## src/rtl/multiplexor_display_pkg.sv

```systemverilog
// Shared constants and helpers for the four-digit seven-segment scan controller.
// Digit codes are 4 bits; 4'hF is the blank code understood by the segment decoder.
package multiplexor_display_pkg;

    localparam int unsigned NUM_DIGITOS     = 4;
    localparam logic [3:0]  ANODOS_APAGADOS = 4'b1111;
    localparam logic [3:0]  CODIGO_BLANCO   = 4'hF;

    function automatic bit parametros_validos(input int unsigned refresh_div,
                                              input int unsigned guard_cycles);
        return (guard_cycles >= 1) && (refresh_div > guard_cycles + 1);
    endfunction

    // Digit idx is blanked when leading-zero suppression is on and it and all higher
    // digits are zero; digit 0 always shows.
    function automatic logic [3:0] codigo_digito(input logic [15:0] snap,
                                                 input logic        blank,
                                                 input logic [1:0]  idx);
        logic [15:0] resto;
        resto = snap >> {idx, 2'b00};
        if (blank && (idx != 2'd0) && (resto == 16'h0000)) begin
            return CODIGO_BLANCO;
        end
        return resto[3:0];
    endfunction

endpackage

```

## src/rtl/divisor_refresco.sv

```systemverilog
// Digit-period prescaler: counts 0..REFRESH_DIV-1 and flags the last count so the
// following edge is the wrap edge.
module divisor_refresco #(
    parameter int unsigned REFRESH_DIV = 25000,
    parameter int unsigned CNT_W       = $clog2(REFRESH_DIV)
) (
    input  logic             CLK,
    input  logic             reset,
    output logic [CNT_W-1:0] cnt,
    output logic             wrap
);

    localparam logic [CNT_W-1:0] ULTIMO = CNT_W'(REFRESH_DIV - 1);

    logic [CNT_W-1:0] cnt_q, cnt_d;

    always_comb begin
        cnt_d = cnt_q + CNT_W'(1);
        if (cnt_q == ULTIMO) begin
            cnt_d = '0;
        end
    end

    always_ff @(posedge CLK) begin
        if (reset) begin
            cnt_q <= '0;
        end else begin
            cnt_q <= cnt_d;
        end
    end

    assign cnt  = cnt_q;
    assign wrap = (cnt_q == ULTIMO);

endmodule

```

## src/rtl/multiplexor_display.sv

```systemverilog
// Four-digit time-multiplexed scan controller: per-frame input snapshot, leading-zero
// blanking and guarded active-low anode drive for a registered segment decoder.
module multiplexor_display
    import multiplexor_display_pkg::*;
#(
    parameter int unsigned REFRESH_DIV  = 25000,
    parameter int unsigned GUARD_CYCLES = 2
) (
    input  logic        CLK,
    input  logic        reset,
    input  logic [15:0] digitos,
    input  logic        blank_ceros,
    output logic [3:0]  numero,
    output logic [3:0]  anodos,
    output logic        tick_trama
);

    localparam int unsigned CNT_W = $clog2(REFRESH_DIV);

    if (!parametros_validos(REFRESH_DIV, GUARD_CYCLES)) begin : g_param_error
        $error("multiplexor_display: need GUARD_CYCLES >= 1 and REFRESH_DIV > GUARD_CYCLES+1");
    end

    logic [CNT_W-1:0] cnt;
    logic             wrap;

    divisor_refresco #(
        .REFRESH_DIV (REFRESH_DIV),
        .CNT_W       (CNT_W)
    ) u_divisor_refresco (
        .CLK   (CLK),
        .reset (reset),
        .cnt   (cnt),
        .wrap  (wrap)
    );

    logic [1:0]  idx_q, idx_d;
    logic [15:0] snapshot_q, snapshot_d;
    logic        snap_blank_q, snap_blank_d;
    logic        load_pending_q, load_pending_d;
    logic [3:0]  anodos_q, anodos_d;
    logic [3:0]  numero_q, numero_d;
    logic        tick_q, tick_d;
    logic        frame_start;

    always_comb begin
        idx_d          = idx_q;
        snapshot_d     = snapshot_q;
        snap_blank_d   = snap_blank_q;
        load_pending_d = load_pending_q;
        anodos_d       = anodos_q;
        numero_d       = numero_q;
        tick_d         = 1'b0;

        frame_start = load_pending_q || (wrap && (idx_q == 2'd3));

        if (wrap) begin
            idx_d = idx_q + 2'd1;
        end

        if (frame_start) begin
            snapshot_d     = digitos;
            snap_blank_d   = blank_ceros;
            load_pending_d = 1'b0;
            tick_d         = 1'b1;
        end

        // Code comes from the next-state snapshot so digit 0 of a new frame is fresh.
        if (wrap || frame_start) begin
            anodos_d = ANODOS_APAGADOS;
            numero_d = codigo_digito(snapshot_d, snap_blank_d, idx_d);
        end else if (cnt == CNT_W'(GUARD_CYCLES - 1)) begin
            anodos_d = ~(4'b0001 << idx_q);
        end
    end

    always_ff @(posedge CLK) begin
        if (reset) begin
            idx_q          <= 2'd0;
            snapshot_q     <= 16'h0000;
            snap_blank_q   <= 1'b0;
            load_pending_q <= 1'b1;
            anodos_q       <= ANODOS_APAGADOS;
            numero_q       <= CODIGO_BLANCO;
            tick_q         <= 1'b0;
        end else begin
            idx_q          <= idx_d;
            snapshot_q     <= snapshot_d;
            snap_blank_q   <= snap_blank_d;
            load_pending_q <= load_pending_d;
            anodos_q       <= anodos_d;
            numero_q       <= numero_d;
            tick_q         <= tick_d;
        end
    end

    assign numero     = numero_q;
    assign anodos     = anodos_q;
    assign tick_trama = tick_q;

endmodule

```

## config.mk

```make
export PLATFORM = ihp-sg13g2
export DESIGN_NAME = multiplexor_display
export DESIGN_NICKNAME = d
export VERILOG_FILES = /design/src/rtl/multiplexor_display_pkg.sv /design/src/rtl/divisor_refresco.sv /design/src/rtl/multiplexor_display.sv
export SDC_FILE = /design/constraint.sdc
export NUM_CORES = 1
export LEC_CHECK = 0
export BUFFER_PORTS_ARGS = -buffer_cell sg13g2_buf_4
export CORE_ASPECT_RATIO = 0.8
export CORE_MARGIN = 20
export CORE_UTILIZATION = 61
export CTS_BUF_LIST = sg13g2_buf_4
export DETAILED_ROUTE_END_ITERATION = 8
export MAX_ROUTING_LAYER = Metal4
export PLACE_DENSITY = 0.88
export SYNTH_ARGS = -nofsm -noshare
export SYNTH_HDL_FRONTEND = slang
export SYNTH_SLANG_ARGS = --single-unit
```

## constraint.sdc

```tcl
create_clock -name CLK -period 1.6 [get_ports CLK]
set_input_delay 0.48 -clock CLK [delete_from_list [all_inputs] [get_ports CLK]]
set_output_delay 0.48 -clock CLK [all_outputs]
set_load 0.1 [all_outputs]
```

# After elaboration in Yosys (flattened, before gate mapping)
# Index checks and enable logic that the tools add are counted.
# totals
regBits,44
in_bits,19
output_inout_bits,9
elab_cells,33
# classes
n_addsub,2
eq_ne,3
shift,2
n_mux,8
bitwise_logic,1
reduce_logical,9
# ops
operator,count
16-bit zero test,1
16-bit 2-to-1 mux,1
16-bit by 4-bit right shift with 16-bit output,1
15-bit by 1-bit adder with 15-bit output (second input constant),1
15-bit by 1-bit equality test with 1-bit output (second input constant),1
15-bit equality test (second input constant),1
4-bit 2-to-1 mux,2
1-bit 2-to-1 mux,4
4-bit inverter,1
2-bit OR reduction,2
1-bit by 2-bit left shift with 4-bit output (first input constant),1
1-bit logical AND,3
2-bit by 1-bit adder with 2-bit output (second input constant),1
2-bit equality test (second input constant),1
1-bit logical OR,2
2-bit 2-to-1 mux,1
2-bit nonzero test,1

# Logic depth before layout (Yosys ltp)
# Gate-level depths: netlist of the first run.
# depth
ltp_word,10
mapped_depth,9
ltp_nobuf,7

# Cells and area by module
# From an unflattened synthesis of the first run, not the netlist that was laid out.
# hier_totals
cells_unflattened,315
hier_area_um2,4853.3
# modules_own_cells
module,n_inst,cells_per_inst,area_each_um2,seq_area_each_um2
multiplexor_display,1,234,3485.2,1420.7
divisor_refresco,1,81,1368.1,734.8

# Worst setup path after synthesis of the first run
# No wires, ideal clock.
# synth_timing
kind,flip-flop to flip-flop
start,register u_divisor_refresco.cnt_q[0] (netlist: u_divisor_refresco.cnt[0])
end,register numero_q[2] (netlist: numero[2])
setup_time_ns,0.122
arrival_ns,1.327
t_required_ns,1.478
slack_ns,0.151
path_stages_with_launch,10
n_path_buf,2
period_less_slack_ns,1.449
path_cell_list,dfrbpq_1 > and4_1 > and4_1 > buf_8 > buf_16 > xnor2_1 > a21oi_1 > a221oi_1 > a21o_1 > o21ai_1
# synth_via
elab_chain_len,10
elab_cells_between_ends,15
classes_between,eq/ne (1); shift (1); mux (6); reduce/logical (7)
# synth_rtl
element,line_no,text
start: declaration,divisor_refresco.sv:15,"logic [CNT_W-1:0] cnt_q, cnt_d;"
start signal: assignment,divisor_refresco.sv:28,cnt_q <= cnt_d;
15-bit equality test (*),divisor_refresco.sv:33,assign wrap = (cnt_q == ULTIMO);
1-bit logical AND,multiplexor_display.sv:55,frame_start = load_pending_q || (wrap && (idx_q == 2'd3));
1-bit logical OR,multiplexor_display.sv:55,
16-bit 2-to-1 mux,multiplexor_display.sv:61,if (frame_start) begin
16-bit by 4-bit right shift with 16-bit output,multiplexor_display_pkg.sv:20,"resto = snap >> {idx, 2'b00};"
16-bit zero test,multiplexor_display_pkg.sv:21,if (blank && (idx != 2'd0) && (resto == 16'h0000)) begin
1-bit logical AND,multiplexor_display_pkg.sv:21,
1-bit 2-to-1 mux,multiplexor_display_pkg.sv:21,
1-bit 2-to-1 mux,multiplexor_display.sv:69,if (wrap || frame_start) begin
4-bit 2-to-1 mux,multiplexor_display_pkg.sv:24,return resto[3:0];
end signal: assignment,multiplexor_display.sv:92,numero_q <= numero_d;
end: declaration,multiplexor_display.sv:42,"logic [3:0] numero_q, numero_d;"
# Every way passes the cells marked *; elsewhere a longest branch is shown, timed or not. The select of a mux whose other input is x is not followed.
# A chain may end at the register's enable or synchronous reset.

# Worst setup path after layout of the first run
# layout_timing
start,register u_divisor_refresco.cnt_q[10] (netlist: u_divisor_refresco.cnt[10])
end,register numero_q[2] (netlist: numero[2])
# The elaborated chain is that of the path after synthesis.

==> summary.txt, run 1 <==
Run status
  • Outcome: complete, but fails checks
  • Failing checks: setup timing

Global route
  • Total GRT Usage: 0.121
  • Vias in the first global route: 2664
  • Initial antenna violation count: 0
  • First-pass GRT wire length: ~16000 µm
  • Total grt overflow: 0
  • Largest net degree at the start of global routing: 9

Hold path
  • Min-Delay Endpoint: snapshot_q[15]
  • Hold wc startpoint: snapshot_q[15]
  • Hold depth: 2
  • Worst hold path type: reg -> reg

Clocking
  • CTS Hold Bufs: 0
  • CTS tree: done
  • Clock Tree Root: buf_4
  • CTS buffer count: 9
  • Clock Latency Late Sink: 0.24 ns
  • H-Tree Depth: 3
  • Clock tree buffer depth: 2
  • CTS clk-pin slew, worst paths: about 0.050 ns
  • Clk sink count: 44

Worst setup path
  • Startpoint types: flip-flop
  • CP required: between 1.5 and 2 ns
  • Worst r2r path cells: 9
  • WP data arrival: approximately 1.8 ns
  • Highest net fanout along the worst path: 5
  • R2R setup slack: -0.08 ns
  • R2r endpoint: numero[2]
  • Crit path capture type: flip-flop
  • R2r startpoint: u_divisor_refresco.cnt[10]
  • Setup CP Type: reg -> reg

Final layout
  • Sequential cell area: approximately 0.0022 mm²
  • N_diodes: 0
  • End-of-flow core utilization: 0.812
  • Share of cells above drive strength 1: 0.124
  • P&R area growth vs syn: 26.0%
  • Multi-input logic area: ~0.0024 mm²
  • Fill cells: between 300 and 400
  • Nets: 470

STA
  • Fin. Hold Viols: 0
  • Max-fanout violation count: 0
  • Fmax: 594 MHz
  • Max_slew headroom: 0.916
  • Min Clock Period, post-route: roughly 1.7 ns
  • Fin Clk Skew: roughly 0.0059 ns
  • Max Transition Viols Final: 0
  • Final WS setup: -0.0841 ns
  • TNS Setup: -0.245 ns
  • Final setup viols: 4
  • Measured slew at the worst slew-check pin: 0.211 ns
  • Tcrit/Tclk final: 1.05
  • RSZ-0062 raised after global routing: true

Synthesis
  • Synthesized cell area: approximately 0.0048 mm²
  • Syn. warnings: 1
  • Cells after synthesis: approximately 320
  • Yosys reg bits: 44
  • Mapped Avg Cell Area: ~15 µm²
  • Sequential share of the synthesized area: 0.445
  • Synth top area share: 0.445
  • Synth top area cells: dfrbpq_1 45%, nand2_1 6.6%, a21oi_1 6.4%, nor2_1 4.3%, mux2_1 3.4%
  • Synth area leader: dfrbpq_1
  • Ys flop type: dfrbpq_1
  • Netlist cell types: 32

Detailed routing
  • Starting DRT DRC Count: 242
  • DRT antenna net count: 0
  • DRC: 0
  • Via Count: around 2700
  • Pre-antenna DRT Iters: 4
  • Detail Route Metal4 WL: ~530 µm
  • Via/cell ratio: 5.86
  • WL Metal2: 5280 µm
  • DR WL Metal3: 4450 µm
  • Total Routed Length: 10300 µm
  • Routed wire per std cell: between 20 and 25 µm

Floorplanning
  • Effective utilization at floorplan: 0.644
  • Ports: 28
  • # Taps: 0
  • Die area: between 0.015 and 0.02 mm²
  • Core Region: approximately 0.0075 mm²
  • Core Rows: 20
  • Die width: between 100 and 150 µm
  • Die Y: about 120 µm

Power
  • VDD IR max: approximately 0.0035 V
  • Pwr dens: about 370 mW/mm²
  • Leak Pwr: ~130 nW

Run
  • Maximum Capacitance Violations: 0

Placed design
  • Detailed Place HPWL: between 7000 and 8000 µm
  • Routability cong.: approximately 0.6
  • Port Buf Inserts: 27
[sequential cells by signal, summed over array words and instances, names as in the netlist]
| signal | flops |
|---|---|
| tick_trama | 1 |
| snap_blank_q | 1 |
| numero | 4 |
| snapshot_q | 16 |
| idx_q | 2 |
| load_pending_q | 1 |
| u_divisor_refresco.cnt | 15 |
| anodos | 4 |
[cells by family after synthesis]
family / Yosys count / synth area share
DFF: 44 / 0.445
and+or+nand+nor: 159 / 0.292
xor gates and xnor gates: 16 / 0.0480
AOI/OAI and AO/OA: 61 / 0.126
muxes: 9 / 0.0337
buffers and inverters: 29 / 0.0536
other: 1 / 0.00150
[power breakdown]
part / switching, W / internal, W
logic: 0.000148 / 0.0000973
registers: 0.0000158 / 0.00151
clock network: 0.000253 / 0.000214
total: 0.000417 / 0.00182
[routing by layer]
metal | vias to the layer above | global-route usage | share of wire
Metal2 | 1195 | 0.225 | 0.52
Metal3 | 100 | 0.132 | 0.43
Metal1 | 1360 | - | -
Metal5 | - | - | 0
Metal4 | 0 | 0.00258 | 0.051
[critical path, stage by stage (launching register included)]
cell and delay, ns:
dfrbpq_2 0.20, nor4_2 0.21, and4_2 0.27, buf_8 0.11
xnor2_1 0.12, nand3_1 0.17, a22oi_1 0.19, buf_1 0.11
nand2b_1 0.07, o21ai_1 0.11
[through the flow]
step | cells | cell area (µm²) | hold slack, ns | worst slack [ns] | total power [W]
after global routing | 453 | 6100 | 0.314 | -0.137 | 0.00231
after CTS | 440 | 5990 | 0.299 | 0.00106 | 0.00223
final | 453 | 6100 | 0.299 | -0.0841 | 0.00223
after detailed placement | 409 | 5640 | 0.285 | -0.0644 | 0.00177
after global placement | 409 | 5640 | 0.283 | -0.000390 | 0.00176
after floorplan | 362 | 5150 | 0.266 | 0.151 | 0.00168
[area by class of cell]
cell class	count	share of cell area
Clock inverter	4	0.00357
Timing Repair Buffer	99	0.160
Sequential cell	44	0.355
Inverter	8	0.00714
Tie cell	44	0.0524
Clock buffer	9	0.0214
Multi-Input combinational cell	245	0.400
[worst max-delay path by stage]
stage | startpoint | slack [ns] | end | depth (start not counted)
6_report | u_divisor_refresco.cnt[10] | -0.08 | numero[2] | 9
5_1_grt | u_divisor_refresco.cnt[1] | -0.14 | numero[1] | 11
4_1_cts | u_divisor_refresco.cnt[11] | 0.001 | numero[1] | 9
3_5_place_dp | u_divisor_refresco.cnt[9] | -0.06 | numero[3] | 8
3_3_place_gp | u_divisor_refresco.cnt[9] | -0.0004 | numero[3] | 8
2_1_floorplan | u_divisor_refresco.cnt[0] | 0.15 | numero[2] | 9
[cells in the mapped netlist, types with 5 or more instances]
cell type,count
xnor2_1,8
o21ai_1,13
xor2_1,8
nor3_1,18
nor2_1,29
nand2_1,44
nand2b_1,11
a221oi_1,6
mux2_1,9
buf_1,14
and4_1,6
a21oi_1,34
inv_1,8
dfrbpq_1,44
and2_1,11
nand3_1,15
buf_2,5
[cell usage in the layout (no fill, tap or decap), types with 4 or more instances in the layout]
cell and instances:
dfrbpq_2 4, and4_1 4, nand2_1 43, xor2_1 8, buf_1 64, a22oi_1 4
mux2_1 9, inv_1 12, a21oi_1 34, a21o_1 4, nand4_1 4, dfrbpq_1 40
o21ai_1 13, nand3_1 15, and2_1 11, buf_2 4, buf_4 37, nor3_1 17
or2_1 4, tiehi 44, a221oi_1 6, nor2_1 29, xnor2_1 8, nand2b_1 11
[repair_timing]
| item | CTS | global route |
|---|---|---|
| hold endpoints to repair | 0 | 0 |
| setup buffers | 18 | 13 |
| gates resized for setup | 13 | 4 |
| pin swaps | 13 | 12 |
| endpoints found under the setup margin | 4 | 12 |
Note: power is estimated with default switching activity, not from simulation.
==> run 2: changes to the inputs <==
==> constraint.sdc (replaced) <==
create_clock -name CLK -period 1.9 [get_ports CLK]
set_input_delay 0.57 -clock CLK [delete_from_list [all_inputs] [get_ports CLK]]
set_output_delay 0.57 -clock CLK [all_outputs]
set_load 0.1 [all_outputs]
==> run 2 against run 1 <==
Against the previous run:
- via count fell by 9.1%
- the run now ends clean
- largest cell class unchanged
- combinational power fell by 24%
- largest power group unchanged
- worst hold slack got worse by 0.00088 ns
==> summary.txt, run 2 (synthesized netlist as in run 1, its figures left out) <==
Run status
  • Outcome: complete, no violations

Detailed routing
  • Routed wire per std cell: 23.0 µm
  • Starting DRT DRC Count: slightly above 200
  • Via Count: around 2400
  • Via/cell ratio: between 5 and 6
  • Pre-antenna DRT Iters: 4
  • DRT antenna net count: 0
  • DRC: 0
  • Total Routed Length: around 9400 µm

Global route
  • Grt Metal4 use: 0.00143
  • Metal3 usage: 0.126
  • Initial antenna violation count: 0
  • Metal2 Usage GRT: 0.209
  • Vias in the first global route: between 2000 and 2500
  • Total grt overflow: 0
  • First-pass GRT wire length: approximately 15000 µm
  • Largest net degree at the start of global routing: 9
  • Total GRT Usage: 0.114
  • GRT Max-Usage Layer: Metal2

STA
  • Measured slew at the worst slew-check pin: 0.265 ns
  • RSZ-0062 raised after global routing: true
  • Tcrit/Tclk final: 0.945
  • Fmax: 557 MHz
  • Fin. Hold Viols: 0
  • Final setup viols: 0
  • Max-fanout violation count: 0
  • Max Transition Viols Final: 0
  • Fin Clk Skew: about 0.0080 ns
  • Max_slew headroom: 0.894
  • Min Clock Period, post-route: 1.80 ns
  • Final WS setup: between 0.1 and 0.15 ns
  • TNS Setup: 0 ns

Worst setup path
  • R2r startpoint: u_divisor_refresco.cnt[0]
  • Max stage delay on crit path: approximately 0.26 ns
  • CP required: roughly 2 ns
  • Slowest CP cell: dfrbpq_1
  • WP data arrival: about 1.9 ns
  • Setup CP Type: reg -> reg
  • Startpoint types: flip-flop
  • Highest net fanout along the worst path: 7
  • Cells along the critical path: and4_1 -> nand4_1 -> buf_1 -> buf_1 -> or4_1 -> nand3_1 -> and4_1 -> nand2_1 -> o21ai_1
  • R2R setup slack: ~0.10 ns
  • R2r endpoint: numero[2]
  • Crit path capture type: flip-flop
  • Worst r2r path cells: 9

Power
  • Tot Pwr: roughly 0.0019 W
  • Pwr dens: roughly 330 mW/mm²
  • Leak Pwr: between 100 and 150 nW
  • VDD IR max: 0.00553 V

Hold path
  • Hold wc startpoint: snap_blank_q
  • Worst hold path type: reg -> reg
  • Min-Delay Endpoint: snap_blank_q
  • Hold depth: 2

Final layout
  • Biggest register: snapshot_q
  • Commonest non-fill, non-tap cells in the layout: 44 x nand2_1, 44 x dfrbpq_1, 44 x tiehi
  • End-of-flow core utilization: 0.757
  • Nets: between 400 and 500
  • N_diodes: 0
  • Share of cells above drive strength 1: 0.108
  • P&R area growth vs syn: 17.6%
  • Number of flip-flops in the largest register: 16
  • Fin area: approximately 0.0057 mm²

Floorplanning
  • Ports: 28
  • Core Region: 0.00751 mm²
  • Die area: ~0.017 mm²
  • Effective utilization at floorplan: 0.644
  • Core Rows: 20
  • # Taps: 0
  • Die width: between 100 and 150 µm
  • Die Y: around 120 µm

Clocking
  • Clock tree buffer depth: 2
  • Clk sink count: between 40 and 50
  • Clock Tree Root: buf_4
  • Clock Latency Late Sink: between 0.2 and 0.25 ns
  • CTS buffer count: 9
  • H-Tree Depth: 3
  • CTS tree: done
  • CTS clk-pin slew, worst paths: roughly 0.050 ns

Run
  • Maximum Capacitance Violations: 0

Placed design
  • Placed Area: ~0.0055 mm²
  • DP Worst Slack: between 0.02 and 0.025 ns
  • Detailed Place HPWL: between 7000 and 8000 µm
  • Routability cong.: around 0.61
  • Port Buf Inserts: 27
==> run 2: per-stage QoR <==
step | std cells | hold WS (ns)
2_1_floorplan | 362 | 0.266
3_3_place_gp | 392 | 0.284
3_5_place_dp | 392 | 0.288
4_1_cts | 405 | 0.303
5_1_grt | 407 | 0.322
6_report | 407 | 0.298
==> run 2: critical path: cells and delay by family (launching register included) <==
family | cells | cell delay, ns
and+or+nand+nor | 6 | 1.00
buffers and inverters | 2 | 0.29
DFF | 1 | 0.26
AOI/OAI and AO/OA | 1 | 0.12
==> run 2: timing repair <==
action / in CTS / in global routing
hold buffers: 0 / 0
pin swaps: 0 / 3
cloned: 0 / 0
gates resized for setup: 1 / 3
endpoints found under the setup margin: 1 / 4
setup buffers: 0 / 2
==> run 2: worst max path at each step <==
stage,start,to,slack (ns),depth (start not counted)
3_5_place_dp,u_divisor_refresco.cnt[0],numero[3],0.02,8
4_1_cts,u_divisor_refresco.cnt[0],numero[2],0.02,8
6_report,u_divisor_refresco.cnt[0],numero[2],0.10,9
5_1_grt,u_divisor_refresco.cnt[0],numero[2],-0.01,9
3_3_place_gp,u_divisor_refresco.cnt[0],numero[2],0.18,8
2_1_floorplan,u_divisor_refresco.cnt[0],numero[2],0.45,9
==> run 2: power by group <==
part	internal, W	switching [W]	total [W]
combinational	0.0000733	0.000113	0.000187
clock	0.000180	0.000212	0.000392
sequential	0.00127	0.0000165	0.00128
total	0.00152	0.000342	0.00186
==> run 2: layout make-up <==
type / count / area [µm²]
inverters: 8 / 43.5
flip-flops and latches: 44 / 2160
clock inverters: 4 / 21.8
tie cells: 44 / 319
fillers: 345 / 1820
clock buffers: 9 / 131
multi-input cells: 245 / 2430
repair buffers: 53 / 584
==> run 2: metal layers <==
layer   up-vias  wire [µm]
Metal2     1037       4600
Metal4        0        592
Metal5        -          0
Metal1     1272          -
Metal3      105       4170
==> run 3: changes to the inputs <==
--- a/config.mk
+++ b/config.mk
@@ -6,13 +6,16 @@
 export NUM_CORES = 1
 export LEC_CHECK = 0
 export BUFFER_PORTS_ARGS = -buffer_cell sg13g2_buf_4
+export CELL_PAD_IN_SITES_DETAIL_PLACEMENT = 0
+export CELL_PAD_IN_SITES_GLOBAL_PLACEMENT = 2
 export CORE_ASPECT_RATIO = 0.8
 export CORE_MARGIN = 20
-export CORE_UTILIZATION = 61
+export CORE_UTILIZATION = 40
 export CTS_BUF_LIST = sg13g2_buf_4
 export DETAILED_ROUTE_END_ITERATION = 8
+export GPL_TIMING_DRIVEN = 0
 export MAX_ROUTING_LAYER = Metal4
-export PLACE_DENSITY = 0.88
+export PLACE_DENSITY = 0.87
 export SYNTH_ARGS = -nofsm -noshare
 export SYNTH_HDL_FRONTEND = slang
 export SYNTH_SLANG_ARGS = --single-unit
==> run 3 against run 2 <==
Against the previous run:
- design area grew 4.2%
- non-clock buffer count grew 21
- register-to-register slack is essentially flat
- worst hold slack gained 0.0047 ns
- die area grew 35%
- combinational power grew 7%
- clock skew shrank 0.0024 ns
- largest cell class unchanged
==> summary.txt, run 3 (synthesized netlist as in run 1, its figures left out) <==
STA
  • Max-fanout violation count: 0
  • Tcrit/Tclk final: 0.945
  • Measured slew at the worst slew-check pin: 0.251 ns
  • Max_slew headroom: 0.900
  • Fmax: ~560 MHz
  • Max Transition Viols Final: 0
  • TNS Setup: 0 ns
  • Fin. Hold Viols: 0
  • Final WS setup: 0.104 ns
  • Final setup viols: 0
  • Fin Clk Skew: about 0.0056 ns
  • Min Clock Period, post-route: 1.80 ns

Detailed routing
  • Total Routed Length: ~11000 µm
  • Routed wire per std cell: 24.7 µm
  • Via Count: around 2500
  • DRC: 0
  • Pre-antenna DRT Iters: 4
  • DRT antenna net count: 0
  • Starting DRT DRC Count: around 130
  • Via/cell ratio: between 5 and 6

Floorplanning
  • # Taps: 0
  • Core Rows: 25
  • Die area: ~0.023 mm²
  • Ports: 28
  • Core Region: between 0.01 and 0.015 mm²
  • Die Y: 138 µm
  • Die width: around 160 µm
  • Effective utilization at floorplan: 0.418

Worst setup path
  • CP required: a little over 2 ns
  • Crit path capture type: flip-flop
  • Crit-path leading delay family: simple AND/OR/NAND/NOR gates
  • Worst path most repeated cell: and4_1
  • Setup CP Type: reg -> reg
  • Startpoint types: flip-flop
  • Slowest CP cell: a221oi_1
  • WP data arrival: approximately 1.9 ns
  • Highest net fanout along the worst path: 8
  • Cells along the critical path: and4_1 -> and4_1 -> buf_8 -> buf_16 -> buf_4 -> xnor2_1 -> nand3_1 -> a221oi_1 -> a21o_1 -> o21ai_1
  • Worst path bufs/invs: 3
  • Max stage delay on crit path: approximately 0.26 ns

Clocking
  • Clk sink count: between 40 and 50
  • CTS tree: done
  • Clock Tree Root: buf_4
  • H-Tree Depth: 3
  • CTS buffer count: 9
  • CTS clk-pin slew, worst paths: roughly 0.05 ns
  • Clock Latency Late Sink: 0.23 ns
  • Clock tree buffer depth: 2

Hold path
  • Worst hold path type: reg -> reg

Power
  • Leak Pwr: roughly 370 nW
  • Pwr dens: between 300 and 400 mW/mm²
  • Tot Pwr: 0.00189 W
  • VDD IR max: 0.00818 V

Final layout
  • Biggest register: snapshot_q
  • Nets: approximately 450
  • Commonest non-fill, non-tap cells in the layout: 44 x nand2_1, 44 x tiehi, 40 x dfrbpq_1
  • N_diodes: 0
  • Share of cells above drive strength 1: 0.145
  • Number of flip-flops in the largest register: 16
  • P&R area growth vs syn: 22.5%
  • End-of-flow core utilization: 0.512

Global route
  • Largest net degree at the start of global routing: 9
  • Initial antenna violation count: 0
  • Total GRT Usage: 0.0909
  • Vias in the first global route: around 2600
  • First-pass GRT wire length: approximately 17000 µm
  • Total grt overflow: 0

Placed design
  • Routability cong.: 0.577
  • DP Worst Slack: -0.243 ns
  • Detailed Place HPWL: 8210 µm
  • Port Buf Inserts: 27

Run status
  • Outcome: complete, no violations

Run
  • Maximum Capacitance Violations: 0
[run 3: cell count changes in the layout (fill, tap and decap cells not counted)]
cell	change
buf_16	+1
nor4_1	+1
buf_4	+2
buf_8	+1
nor4_2	-1
buf_2	+11
dfrbpq_1	-4
buf_1	+6
dfrbpq_2	+4
[run 3: worst min-delay path: stages, from the launching register on]
cell and delay (ns):
dfrbpq_1 0.18, nand2_1 0.04, a21oi_1 0.05
[run 3: final timing paths]
| check | startpoint | end | slack (ns) | depth (start not counted) |
|---|---|---|---|---|
| setup / recovery | u_divisor_refresco.cnt[1] | numero[2] | 0.10 | 10 |
| hold / removal | snapshot_q[15] | snapshot_q[15] | 0.30 | 2 |
| hold reg to reg | snapshot_q[15] | snapshot_q[15] | 0.30 | 2 |
| setup reg to reg | u_divisor_refresco.cnt[1] | numero[2] | 0.10 | 10 |
[run 3: final cells by class]
| cell class | instances | area (µm²) |
|---|---|---|
| fillers | 716 | 5640 |
| inverters | 8 | 43.5 |
| flip-flops and latches | 44 | 2160 |
| repair buffers | 53 | 608 |
| plain buffers | 21 | 218 |
| clock buffers | 9 | 131 |
| clock inverters | 4 | 21.8 |
| tie cells | 44 | 319 |
| multi-input cells | 245 | 2420 |
[run 3: metrics by stage]
stage / hold slack, ns / cells / cell area, µm²
after detailed placement: 0.293 / 405 / 5660
final: 0.303 / 428 / 5930
after global placement: 0.282 / 389 / 5540
after floorplan: 0.266 / 362 / 5150
after global routing: 0.323 / 428 / 5930
after CTS: 0.307 / 424 / 5870
[run 3: metal layers]
layer / wire [µm] / up-vias / GRT usage
Metal3: 5160 / 49 / 0.117
Metal1: - / 1311 / -
Metal4: 281 / 0 / 0
Metal5: 0 / - / -
Metal2: 5120 / 1101 / 0.148
[run 3: report_power, final]
group	internal (W)	total [W]	switching [W]
clock network	0.000181	0.000403	0.000222
logic	0.0000785	0.000200	0.000121
registers	0.00127	0.00128	0.0000152
[run 3: repair_timing]
action,4_1_cts,5_1_grt
resized for setup,3,12
setup buffers,6,4
pin swaps,2,9
hold buffers,0,0
endpoints found under the setup margin,11,11
